## src/rtl/bg_sprite_compositor.sv

```systemverilog
`default_nettype none
// bg_sprite_compositor: maps VGA scan position to background/sprite RAM addresses and keys the sprite over the 2x background.
// Revision: 1.0
module bg_sprite_compositor #(
  parameter int          BG_W       = 320,
  parameter int          BG_H       = 240,
  parameter int          SPR_W      = 64,
  parameter int          SPR_H      = 64,
  parameter int          NUM_FRAMES = 4,
  parameter logic [11:0] KEY_COLOR  = 12'h0F0,
  parameter int          BG_AW      = 17,
  parameter int          SPR_AW     = 14
) (
  input  logic              clk,
  input  logic              reset,
  input  logic              pixel_tick,
  input  logic              video_on,
  input  logic [9:0]        pixel_x,
  input  logic [9:0]        pixel_y,
  input  logic [9:0]        spr_x,
  input  logic [9:0]        spr_y,
  input  logic [1:0]        frame_sel,
  input  logic              mirror,
  output logic [BG_AW-1:0]  bg_addr,
  output logic [SPR_AW-1:0] spr_addr,
  input  logic [11:0]       bg_data,
  input  logic [11:0]       spr_data,
  output logic [11:0]       rgb_out,
  output logic              rgb_valid
);

  localparam int         CW         = $clog2(SPR_W);
  localparam int         RW         = $clog2(SPR_H);
  localparam logic [1:0] LAST_FRAME = 2'(NUM_FRAMES - 1);

  if (BG_W * BG_H > (1 << BG_AW)) begin : g_bg_aw_check
    $error("BG_AW too narrow for BG_W*BG_H");
  end
  if (NUM_FRAMES * SPR_W * SPR_H > (1 << SPR_AW)) begin : g_spr_aw_check
    $error("SPR_AW too narrow for NUM_FRAMES*SPR_W*SPR_H");
  end

  logic [9:0]        sx_q, sx_d, sy_q, sy_d;
  logic [1:0]        fr_q, fr_d;
  logic              mir_q, mir_d;
  logic [BG_AW-1:0]  bg_addr_q, bg_addr_d;
  logic [SPR_AW-1:0] spr_addr_q, spr_addr_d;
  logic [11:0]       rgb_q, rgb_d;
  logic              rgb_valid_q, rgb_valid_d;
  logic              v1_q, v1_d, hit1_q, hit1_d, von1_q, von1_d;
  logic              v2_q, hit2_q, von2_q;

  logic              frame_start;
  logic [10:0]       dx, dy;
  logic              hit;
  logic [CW-1:0]     col;
  logic [BG_AW-1:0]  bg_calc;
  logic [SPR_AW-1:0] spr_calc;

  assign frame_start = pixel_tick && (pixel_x == 10'd0) && (pixel_y == 10'd0);

  // The _d shadow values are what the current pixel uses, so (0,0) sees the freshly latched state.
  always_comb begin
    sx_d  = sx_q;
    sy_d  = sy_q;
    fr_d  = fr_q;
    mir_d = mir_q;
    if (frame_start) begin
      sx_d  = spr_x;
      sy_d  = spr_y;
      fr_d  = (frame_sel > LAST_FRAME) ? LAST_FRAME : frame_sel;
      mir_d = mirror;
    end
  end

  always_comb begin
    dx       = {1'b0, pixel_x} - {1'b0, sx_d};
    dy       = {1'b0, pixel_y} - {1'b0, sy_d};
    hit      = video_on && !dx[10] && (dx < 11'(SPR_W)) && !dy[10] && (dy < 11'(SPR_H));
    col      = mir_d ? (CW'(SPR_W - 1) - dx[CW-1:0]) : dx[CW-1:0];
    bg_calc  = BG_AW'(pixel_y[9:1]) * BG_AW'(BG_W) + BG_AW'(pixel_x[9:1]);
    spr_calc = SPR_AW'(fr_d) * SPR_AW'(SPR_W * SPR_H)
             + SPR_AW'(dy[RW-1:0]) * SPR_AW'(SPR_W)
             + SPR_AW'(col);
  end

  always_comb begin
    bg_addr_d   = (pixel_tick && video_on) ? bg_calc : bg_addr_q;
    spr_addr_d  = (pixel_tick && hit) ? spr_calc : spr_addr_q;
    v1_d        = pixel_tick;
    hit1_d      = pixel_tick && hit;
    von1_d      = pixel_tick && video_on;
    rgb_valid_d = v2_q;
    rgb_d       = rgb_q;
    if (v2_q) begin
      if (!von2_q)
        rgb_d = 12'h000;
      else if (hit2_q && (spr_data != KEY_COLOR))
        rgb_d = spr_data;
      else
        rgb_d = bg_data;
    end
  end

  always_ff @(posedge clk) begin
    if (reset) begin
      sx_q        <= '0;
      sy_q        <= '0;
      fr_q        <= '0;
      mir_q       <= 1'b0;
      bg_addr_q   <= '0;
      spr_addr_q  <= '0;
      rgb_q       <= '0;
      rgb_valid_q <= 1'b0;
      v1_q        <= 1'b0;
      hit1_q      <= 1'b0;
      von1_q      <= 1'b0;
      v2_q        <= 1'b0;
      hit2_q      <= 1'b0;
      von2_q      <= 1'b0;
    end else begin
      sx_q        <= sx_d;
      sy_q        <= sy_d;
      fr_q        <= fr_d;
      mir_q       <= mir_d;
      bg_addr_q   <= bg_addr_d;
      spr_addr_q  <= spr_addr_d;
      rgb_q       <= rgb_d;
      rgb_valid_q <= rgb_valid_d;
      v1_q        <= v1_d;
      hit1_q      <= hit1_d;
      von1_q      <= von1_d;
      v2_q        <= v1_q;
      hit2_q      <= hit1_q;
      von2_q      <= von1_q;
    end
  end

  assign bg_addr   = bg_addr_q;
  assign spr_addr  = spr_addr_q;
  assign rgb_out   = rgb_q;
  assign rgb_valid = rgb_valid_q;

endmodule
`default_nettype wire

```

## config.mk

```make
export PLATFORM = ihp-sg13g2
export DESIGN_NAME = bg_sprite_compositor
export DESIGN_NICKNAME = d
export VERILOG_FILES = /design/src/rtl/bg_sprite_compositor.sv
export SDC_FILE = /design/constraint.sdc
export NUM_CORES = 1
export LEC_CHECK = 0
export ABC_CLOCK_PERIOD_IN_PS = 2700
export BUFFER_PORTS_ARGS = -buffer_cell sg13g2_buf_2
export CORE_ASPECT_RATIO = 0.5
export CORE_UTILIZATION = 52
export DETAILED_ROUTE_END_ITERATION = 16
export MAX_ROUTING_LAYER = Metal4
export PLACE_DENSITY = 0.79
export SLEW_MARGIN = 20
export SYNTH_ARGS = -nofsm -noshare
export SYNTH_HDL_FRONTEND = slang
export SYNTH_SLANG_ARGS = --single-unit
```

## constraint.sdc

```tcl
create_clock -name clk -period 2.7 [get_ports clk]
set_input_delay 0.54 -clock clk [delete_from_list [all_inputs] [get_ports clk]]
set_output_delay 0.54 -clock clk [all_outputs]
set_load 0.03 [all_outputs]
```

==> metrics.txt, run 1 <==
GPL Wtd Cong 0.628; synthesized area 0.00962 sq mm; CP bufs+invs 4; power density over cell area 253 mW/mm^2; Setup violations, final 0; required time worst endpoint 2.88 ns; # DRC 0; synth unique cells 33; TritonCTS clock tree built; synthesized flop and latch total 73; warnings from Yosys 1; max-fanout violation count 1; Crit Path Max Fanout 8; remaining antenna violation count 0; Cell Chain, Critical Path buf_2 -> nor4_1 -> and2_1 -> and4_1 -> buf_4 -> mux2_1 -> a221oi_1 -> and3_1 -> nor4_1 -> or4_1 -> nand4_1 -> buf_2 -> buf_4 -> mux2_1; # Taps 0; initial cell density of the core 53.0%; post-CTS setup buffer count 0; Worst setup SP type input port; min Tclk post-route 2.42 ns; clk sinks 73; outcome finished, violations left; initial antenna violation count 0; DRT Wirelength 21.8 mm; first-pass GRT wire length 34.1 mm; CTS root buf buf_8; # IOs 115; dominant synthesized flop cell dfrbpq_1; CTS Hold Buffers Added 0; Die Area 0.0298 sq mm; gr usage total 13.5%; CP top delay family simple AND/OR/NAND/NOR gates; fin crit share 89.8%; DP Area 0.0114 sq mm; worst vdd ir 0.00579 V; post-CTS sizing 0; fmax 0.412 GHz; final core occ 67.0%; Final #Nets 981; average wire per standard cell 23.9 microns; largest net degree at the start of global routing 17; Design Power 3.07 mW; die height 131 microns; vias in the first global route 5,299; ANT cells 0; Setup crit end kind flop; clock latency on the worst-skew pair 0.29 ns; final hold vios 0; Avg Vias per Cell 5.86; IO buf count 114; H-tree lvl count 4; Worst path slowest cell nor4_1; leakage 442 nW; Slew HR 84.1%; Crit path largest cell delay 0.24 ns; commonest non-fill, non-tap cell in the layout buf_2; failing checks max-fanout violations; area grow syn2layout 26.5%; Vias 5,360; Final Instance Area 0.0122 sq mm; Die Span X 227 microns; measured slew at the worst slew-check pin 0.397 ns; clock skew 0.00752 ns; Setup TNS Final 0 ns; core area 0.0181 sq mm; syn avg cell area 14.3 sq um; FILL cells 930; Arrival @ worst endpoint 2.60 ns; DPL Wire Length 17.9 mm; layout cell share with drive strength beyond 1 15.5%; Slew Viols, Final 0; Setup CP Type in2reg; grt ovf 0; RSZ-0062 raised after global routing false; max-cap viol count 0; TritonCTS Buffers 17; most frequent cells in the layout buf_2 (118), buf_1 (77), dfrbpq_1 (73), tiehi (73), nand2_1 (66); CTS Buffer Depth 2; sequential cell area 0.00358 sq mm; Clock Pin Slew Worst Setup and Hold Paths 0.03 ns; register area share after synthesis 37.2%; TritonRoute pass-1 iters 5; hold crit path type reg2reg; FP Rows 25; cell count after synthesis 672; DR iter-0 viols 377; flop2flop setup slack 0.67 ns; footprint of the multi-input gates 0.00539 sq mm
## worst register-to-register path: stages, from the launching register on
cell and delay (ns):
dfrbpq_1 0.24, and2_1 0.10, o21ai_1 0.11, a22oi_1 0.11
mux2_2 0.19, o21ai_1 0.19, nand4_1 0.20, a221oi_1 0.18
or4_1 0.13, nand4_1 0.09, buf_2 0.13, buf_4 0.09
mux2_1 0.13
## through the flow
stage	hold WS (ns)	std cells	setup WS, ns
global route	0.262	915	0.0920
global placement	0.248	891	0.0332
detailed placement	0.254	891	0.000685
floorplan	0.246	744	0.134
CTS	0.252	915	0.304
finish	0.256	915	0.276
## kinds of logic after synthesis
family | Yosys count | synth area share [%]
xor gates and xnor gates | 49 | 7.40
other | 1 | 0.0755
DFF | 73 | 37.2
AOI/OAI and AO/OA | 128 | 13.2
muxes | 50 | 9.45
and+or+nand+nor | 286 | 26.0
buffers and inverters | 85 | 6.68
## cell type report
type	count	share of cell area [%]
Sequential cell	73	29.4
Timing Repair Buffer	199	14.0
Clock buffer	17	6.16
Tie cell	73	4.36
Clock inverter	7	0.313
Inverter	33	1.48
Multi-Input combinational cell	513	44.3
## sequential cells by signal (all words and copies together), names as in the netlist, 2 cells and up
register	count
sx_q	10
bg_addr	17
sy_q	10
spr_addr	14
rgb_out	12
fr_q	2
## routing by layer
layer	wire length, microns	vias up	share of wire, %	global-route usage [%]
Metal2	11400	2431	52	24.2
Metal4	862	0	3.9	0.0590
Metal1	-	2757	-	-
Metal3	9610	172	44	15.6
Metal5	0	-	0	-
## synthesized netlist by cell type (all sizes together) (2+ instances only)
library cell   n  share of area [%]
xor2           9                1.4
a221oi         8                1.2
mux2          50                9.5
o21ai         38                3.6
xnor2         40                6.0
buf           52                4.8
or2            6               0.57
nand2         66                5.0
a21o           5               0.66
or3            4               0.53
a21oi         53                5.1
nand3         17                1.6
nand2b        11                1.0
and3           4               0.53
and2          30                2.8
or4            3               0.45
inv           33                1.9
and4           2               0.30
nor2          62                4.7
nor2b         33                3.1
nand4          7               0.79
a22oi         24                2.7
dfrbpq        73                 37
nand3b         7               0.92
nor3          17                1.6
nor4          17                2.0
## power breakdown
| group | total [mW] | switching (mW) | internal (mW) |
|---|---|---|---|
| logic | 0.302 | 0.183 | 0.119 |
| registers | 1.49 | 0.00533 | 1.49 |
| clock network | 1.28 | 0.387 | 0.893 |
| total | 3.07 | 0.575 | 2.50 |
## worst paths after layout
path	start	endpoint	depth (start not counted)
max	pixel_x[2]	spr_addr[13]	14
min	v1_q	rgb_valid_d	1
max reg2reg	sx_q[1]	spr_addr[13]	12
min reg2reg	v1_q	rgb_valid_d	1
(Power assumes the default switching activity.)
==> run 2: changes to the inputs <==
Settings changed: ABC_AREA set to 1, CORE_UTILIZATION 52 to 50, PLACE_DENSITY 0.79 to 0.78.
==> run 2 against run 1 <==
  * The run still ends with max-fanout violations unresolved
  * Synthesized area decreased by 13%
  * Sequential share of layout area rose by 2.7 points
  * First-iteration DRC count decreased by 32%
  * Die area down 7.4%
  * Critical path depth up 12
  * Sequential power about the same
  * Via count decreased by 14%
  * Critical endpoint is now spr_addr[11]
  * Highest routed layer unchanged
==> metrics.txt, run 2 <==
outcome finished, violations left; failing checks max-fanout violations; sequential cell area 0.00358 sq mm (unchanged); Setup crit end kind flop; DR iter-0 viols 258 (-32%); register area share after synthesis 42.7% (+5.5 points); Clk pwr share 41.7% (about the same); ANT cells 0 (unchanged); Area contributors post-synth dfrbpq_1 (43%), nand2_1 (10%), xnor2_1 (6.1%); min Tclk post-route 2.57 ns (+0.145 ns); FILL cells 773 (-17%); hold crit path type reg2reg; dominant synthesized flop cell dfrbpq_1; Vias 4,612 (-14%); CTS Buffer Depth 2 (unchanged); Final #Nets 950 (-3.2%); Clock Pin Slew Worst Setup and Hold Paths 0.03 ns (about the same); P_sw 0.532 mW (-7.5%); largest net degree at the start of global routing 17 (unchanged); DRT Wirelength 19.0 mm (-13%); Crit Path Max Fanout 6 (-2); vias in the first global route 4,714 (-11%); remaining antenna violation count 0 (unchanged); Die Span X 218 microns (-4.1%); Comb power frac 8.8% (-1.0 points); max-fanout violation count 1 (unchanged); max-cap viol count 0 (unchanged); Largest register FFs 17 (unchanged); required time worst endpoint 2.88 ns (about the same); placed insts 858 (-3.7%); measured slew at the worst slew-check pin 0.354 ns (-0.0437 ns); GPL Wtd Cong 0.661 (+5.3%); TritonRoute pass-1 iters 4 (-1); H-tree lvl count 4 (unchanged); final hold vios 0 (unchanged); clock skew 0.00915 ns (+0.00163 ns); synthesized flop and latch total 73 (unchanged); fin cells 884 (-3.4%); initial cell density of the core 52.8% (-0.16 points); clock latency on the worst-skew pair 0.30 ns (about the same); Die Area 0.0276 sq mm (-7.4%); Slew Viols, Final 0 (unchanged); top cell types by occurrence after synthesis nand2_1 (115), dfrbpq_1 (73), inv_1 (61); fmax 0.389 GHz (-5.7%); Avg Vias per Cell 5.22 (-11%); switching part of the total 17.6% (-1.1 points); die height 127 microns (-3.5%); Setup violations, final 0 (unchanged); most frequent cells in the layout buf_2 (117), nand2_1 (113), buf_1 (77); initial antenna violation count 0 (unchanged); DPL Wire Length 15.7 mm (-12%); Arrival @ worst endpoint 2.75 ns (+0.15 ns); CTS Hold Buffers Added 0 (unchanged); syn avg cell area 13.6 sq um (-5.3%); grt ovf 0 (unchanged); # Taps 0 (unchanged); area grow syn2layout 33.1%; final core occ 70.3% (+3.3 points); TritonCTS clock tree built; Flop pwr share 49.5% (+0.9 points); power density over cell area 271 mW/mm^2 (+7.2%); Slew HR 85.9% (+1.7 points); Design Power 3.02 mW (-1.6%); fin crit share 95.2% (+5.4 points); # DRC 0 (unchanged); layout cell share with drive strength beyond 1 19.7% (+4.2 points); Worst setup SP type input port; commonest non-fill, non-tap cell in the layout buf_2; first-pass GRT wire length 29.9 mm (-12%); Setup CP Type in2reg; gr usage total 13.2% (-0.33 points); # IOs 115 (unchanged); CTS root buf buf_8; synth unique cells 27 (-18%); TritonCTS Buffers 17 (unchanged); core area 0.0159 sq mm (-13%); IO buf count 114 (unchanged); average wire per standard cell 21.5 microns (-9.8%); FP Rows 23 (-8.0%); count leader, synth nand2_1; cell count after synthesis 618 (-8.0%); clk sinks 73 (unchanged); largest area contributor in the netlist dfrbpq_1; Yosys top cell area share 42.7% (+5.5 points); warnings from Yosys 1 (unchanged); footprint of the multi-input gates 0.00420 sq mm (-22%); worst vdd ir 0.00693 V (+20%); synthesized area 0.00838 sq mm (-13%); leakage 368 nW (-17%); cell internal pwr 2.49 mW (-0.30%)
[run 2: cell types whose count changed after synthesis, sizes merged, moves of 8 or more]
cell    delta
nand3     +21
nand2b    +31
buf       -23
nor4      -15
a221oi     -8
nor3      -17
a22oi     -24
inv       +28
and2      -28
mux2      -50
nand2     +51
[run 2: kinds of logic (layout without fill, tap and decap cells)]
group           count (synthesis)  in the layout  synth area share [%]
buf+inv                        90            284                  7.32
flops                          73             73                  42.7
simple gates                  308            308                  31.1
xor+xnor                       44             44                  7.62
compound gates                102            102                  11.2
other cells                     1             73                0.0866
[run 2: worst max-delay path, stage by stage]
cell	delay [ns]
buf_2	0.07
nor2_2	0.10
nand2_2	0.10
nor2b_2	0.08
nand3_1	0.11
buf_1	0.11
buf_4	0.09
nand2_1	0.04
nand3_1	0.10
a21oi_1	0.11
nor2b_1	0.06
nor2b_1	0.09
nand2_1	0.08
nand3_1	0.06
nand3_1	0.13
nand3_1	0.09
nand2_1	0.07
nand2_1	0.06
nor2b_1	0.05
nor2_1	0.07
nand2_1	0.07
nor2b_2	0.12
buf_1	0.16
nand3_1	0.11
nand2_1	0.06
nor2b_2	0.03
[run 2: area by class of cell]
type                       count  share of cell area [%]
sequential                    73                    32.1
multi-input combinational    454                    37.6
clock inverter                 7                   0.342
clock buffer                  17                    6.72
tie                           73                    4.75
timing repair buffer         199                    15.5
inverter                      61                    2.98
[run 2: path summary, 6_finish.rpt]
| check | to | cells after the start | slack (ns) | from |
|---|---|---|---|---|
| worst max-delay path | spr_addr[11] | 26 | 0.13 | pixel_y[2] |
| worst min-delay path | hit2_q | 1 | 0.26 | hit1_q |
| worst max register to register | spr_addr[11] | 20 | 0.76 | sx_q[1] |
| worst min register to register | hit2_q | 1 | 0.26 | hit1_q |
[run 2: power groups by stage]
stage	logic (mW)	registers [mW]	clock network, mW
floorplan	0.144	1.53	0
global placement	0.256	1.51	0
detailed placement	0.262	1.51	0
CTS	0.264	1.50	1.28
global route	0.293	1.50	1.33
finish	0.266	1.50	1.26
[run 2: timing repair]
action,in CTS,in global routing
endpoints found under the setup margin,0,13
gates resized for setup,0,5
setup buffers,0,2
[run 2: per-stage QoR]
stage | setup slack [ns] | cell area (sq um) | hold WS (ns) | setup TNS (ns)
2_1_floorplan | 0.0927 | 8900 | 0.246 | 0
4_1_cts | 0.181 | 11100 | 0.243 | 0
6_report | 0.130 | 11200 | 0.259 | 0
3_3_place_gp | -0.0400 | 10300 | 0.248 | -0.250
3_5_place_dp | -0.135 | 10300 | 0.251 | -1.50
5_1_grt | -0.0160 | 11200 | 0.252 | -0.0471
[run 2: layer usage]
metal	part of all wire (%)	wire length, microns	GRT usage, %	vias to the layer above
Metal1	-	-	-	2469
Metal2	52	9980	24.1	2008
Metal3	43	8160	14.6	135
Metal4	4.7	892	0.281	0
Metal5	0	0	-	-
==> run 3: changes to the inputs <==
Settings changed: CORE_ASPECT_RATIO 0.5 to 1.4, CORE_UTILIZATION 50 to 35, PLACE_DENSITY 0.78 to not set, REMOVE_ABC_BUFFERS set to 1.
==> run 3 against run 2 <==
  * The flow still finishes with violations (max-fanout violations)
  * Critical path depth unchanged
  * Total power about the same
  * Flip-flop and latch count unchanged
  * Utilization down 23 points
  * Clock skew down 0.0049 ns
  * Setup slack better by 0.075 ns
  * Die area up 31%
  * Sequential power about the same
  * Count of clock-buffer cells in the layout unchanged
  * Via count down 4.1%
==> metrics.txt, run 3 (synthesis gave the netlist of run 2 again) <==
outcome finished, violations left; failing checks max-fanout violations; Setup CP Type in2reg; Worst setup SP type input port; most frequent cells in the layout buf_2 (118), nand2_1 (114), buf_1 (92); required time worst endpoint 2.87 ns (about the same); min Tclk post-route 2.50 ns (-0.0745 ns); first-pass GRT wire length 29.7 mm (-0.70%); RSZ-0062 raised after global routing true; Die Area 0.0361 sq mm (+31%); DP Area 0.0104 sq mm (+0.53%); layout cell share with drive strength beyond 1 19.6% (-0.13 points); P_sw 0.534 mW (+0.35%); H-tree lvl count 4 (unchanged); gr usage total 10.1% (-3.0 points); fmax 0.401 GHz (+3.0%); GPL Wtd Cong 0.704 (+6.4%); DRT Wirelength 19.0 mm (about the same); Setup violations, final 0 (unchanged); final core occ 47.7% (-23 points); Arrival @ worst endpoint 2.67 ns (-0.08 ns); Final #Nets 966 (+1.7%); commonest non-fill, non-tap cell in the layout buf_2; grt ovf 0 (unchanged); TritonRoute pass-1 iters 4 (unchanged); Vias 4,423 (-4.1%); core area 0.0236 sq mm (+49%); fin crit share 92.4% (-2.8 points); TritonCTS Buffers 17 (unchanged); clock latency on the worst-skew pair 0.29 ns (about the same); Slew HR 91.2% (+5.3 points); CTS Buffer Depth 2 (unchanged); Crit path largest cell delay 0.14 ns (-0.02 ns); remaining antenna violation count 0 (unchanged); clk sinks 73 (unchanged); Flop pwr share 49.5% (about the same); Final Instance Area 0.0113 sq mm (+0.91%); DR iter-0 viols 179 (-31%); CP bufs+invs 4 (unchanged); area grow syn2layout 34.3%; Crit Path Max Fanout 7 (+1); # Taps 0 (unchanged); cell internal pwr 2.49 mW (about the same); IO buf count 114 (unchanged); max-cap viol count 0 (unchanged); # IOs 115 (unchanged); CTS root buf buf_8; die height 218 microns (+72%); Comb power frac 8.7% (about the same); switching part of the total 17.6% (+0.051 points); average wire per standard cell 21.2 microns (-1.7%); DPL Wire Length 16.3 mm (+3.2%); Largest register FFs 17 (unchanged); CTS Hold Buffers Added 0 (unchanged); leakage 816 nW (+120%); ANT cells 0 (unchanged); Clk pwr share 41.8% (about the same); Slew Viols, Final 0 (unchanged); # DRC 0 (unchanged); power density over cell area 269 mW/mm^2 (-0.84%); initial antenna violation count 0 (unchanged); largest net degree at the start of global routing 17 (unchanged); clock skew 0.00421 ns (-0.00494 ns); vias in the first global route 4,560 (-3.3%); Setup crit end kind flop; final hold vios 0 (unchanged); Clock Pin Slew Worst Setup and Hold Paths 0.03 ns (about the same); worst hold slack 0.258 ns (-0.000625 ns); initial cell density of the core 35.5% (-17 points); CP top delay family simple AND/OR/NAND/NOR gates; Die Span X 166 microns (-24%); worst vdd ir 0.0130 V (+88%); TritonCTS clock tree built; Avg Vias per Cell 4.91 (-5.8%); hold crit path type reg2reg; measured slew at the worst slew-check pin 0.221 ns (-0.133 ns); Worst path slowest cell nand3_1; Design Power 3.03 mW (about the same); max-fanout violation count 1 (unchanged); FP Rows 48 (+110%)
-- run 3: metal layers --
layer	track usage [%]	part of all wire, %	wire length, microns	vias to the layer above
Metal1	-	-	-	2503
Metal2	18.8	55	10500	1874
Metal3	11.2	43	8140	46
Metal4	0	2.0	387	0
Metal5	-	0	0	-
-- run 3: power by group through the flow --
| stage | clock, mW | combinational, mW | sequential, mW |
|---|---|---|---|
| floorplan | 0 | 0.130 | 1.53 |
| global placement | 0 | 0.261 | 1.51 |
| detailed placement | 0 | 0.262 | 1.51 |
| CTS | 1.30 | 0.264 | 1.50 |
| global route | 1.33 | 0.295 | 1.50 |
| finish | 1.27 | 0.264 | 1.50 |
-- run 3: repair_timing --
| item | CTS | global route |
|---|---|---|
| endpoints found under the hold margin | 0 | 0 |
| resized for setup | 0 | 9 |
| setup buffers | 0 | 6 |
| endpoints found under the setup margin | 0 | 15 |
-- run 3: through the flow --
step	setup slack (ns)	TNS [ns]	cells
2_1_floorplan	-0.578	-8.40	661
3_5_place_dp	-0.146	-1.82	870
4_1_cts	0.174	0	894
5_1_grt	-0.0344	-0.242	900
3_3_place_gp	-0.0839	-0.965	870
6_report	0.205	0	900
-- run 3: final timing paths --
| path | startpoint | end | slack [ns] | depth (start not counted) |
|---|---|---|---|---|
| max reg2reg | sx_q[0] | spr_addr[3] | 0.84 | 20 |
| min reg2reg | hit1_q | hit2_q | 0.26 | 1 |
| max | pixel_tick | spr_addr[3] | 0.20 | 26 |
| min | hit1_q | hit2_q | 0.26 | 1 |
-- run 3: area by class of cell --
class	count	area, sq um
Clock buffer	17	749
Fill cell	1515	12300
Tie cell	73	530
Multi-Input combinational cell	454	4200
Sequential cell	73	3580
Inverter	61	332
Clock inverter	7	38.1
Timing Repair Buffer	215	1830
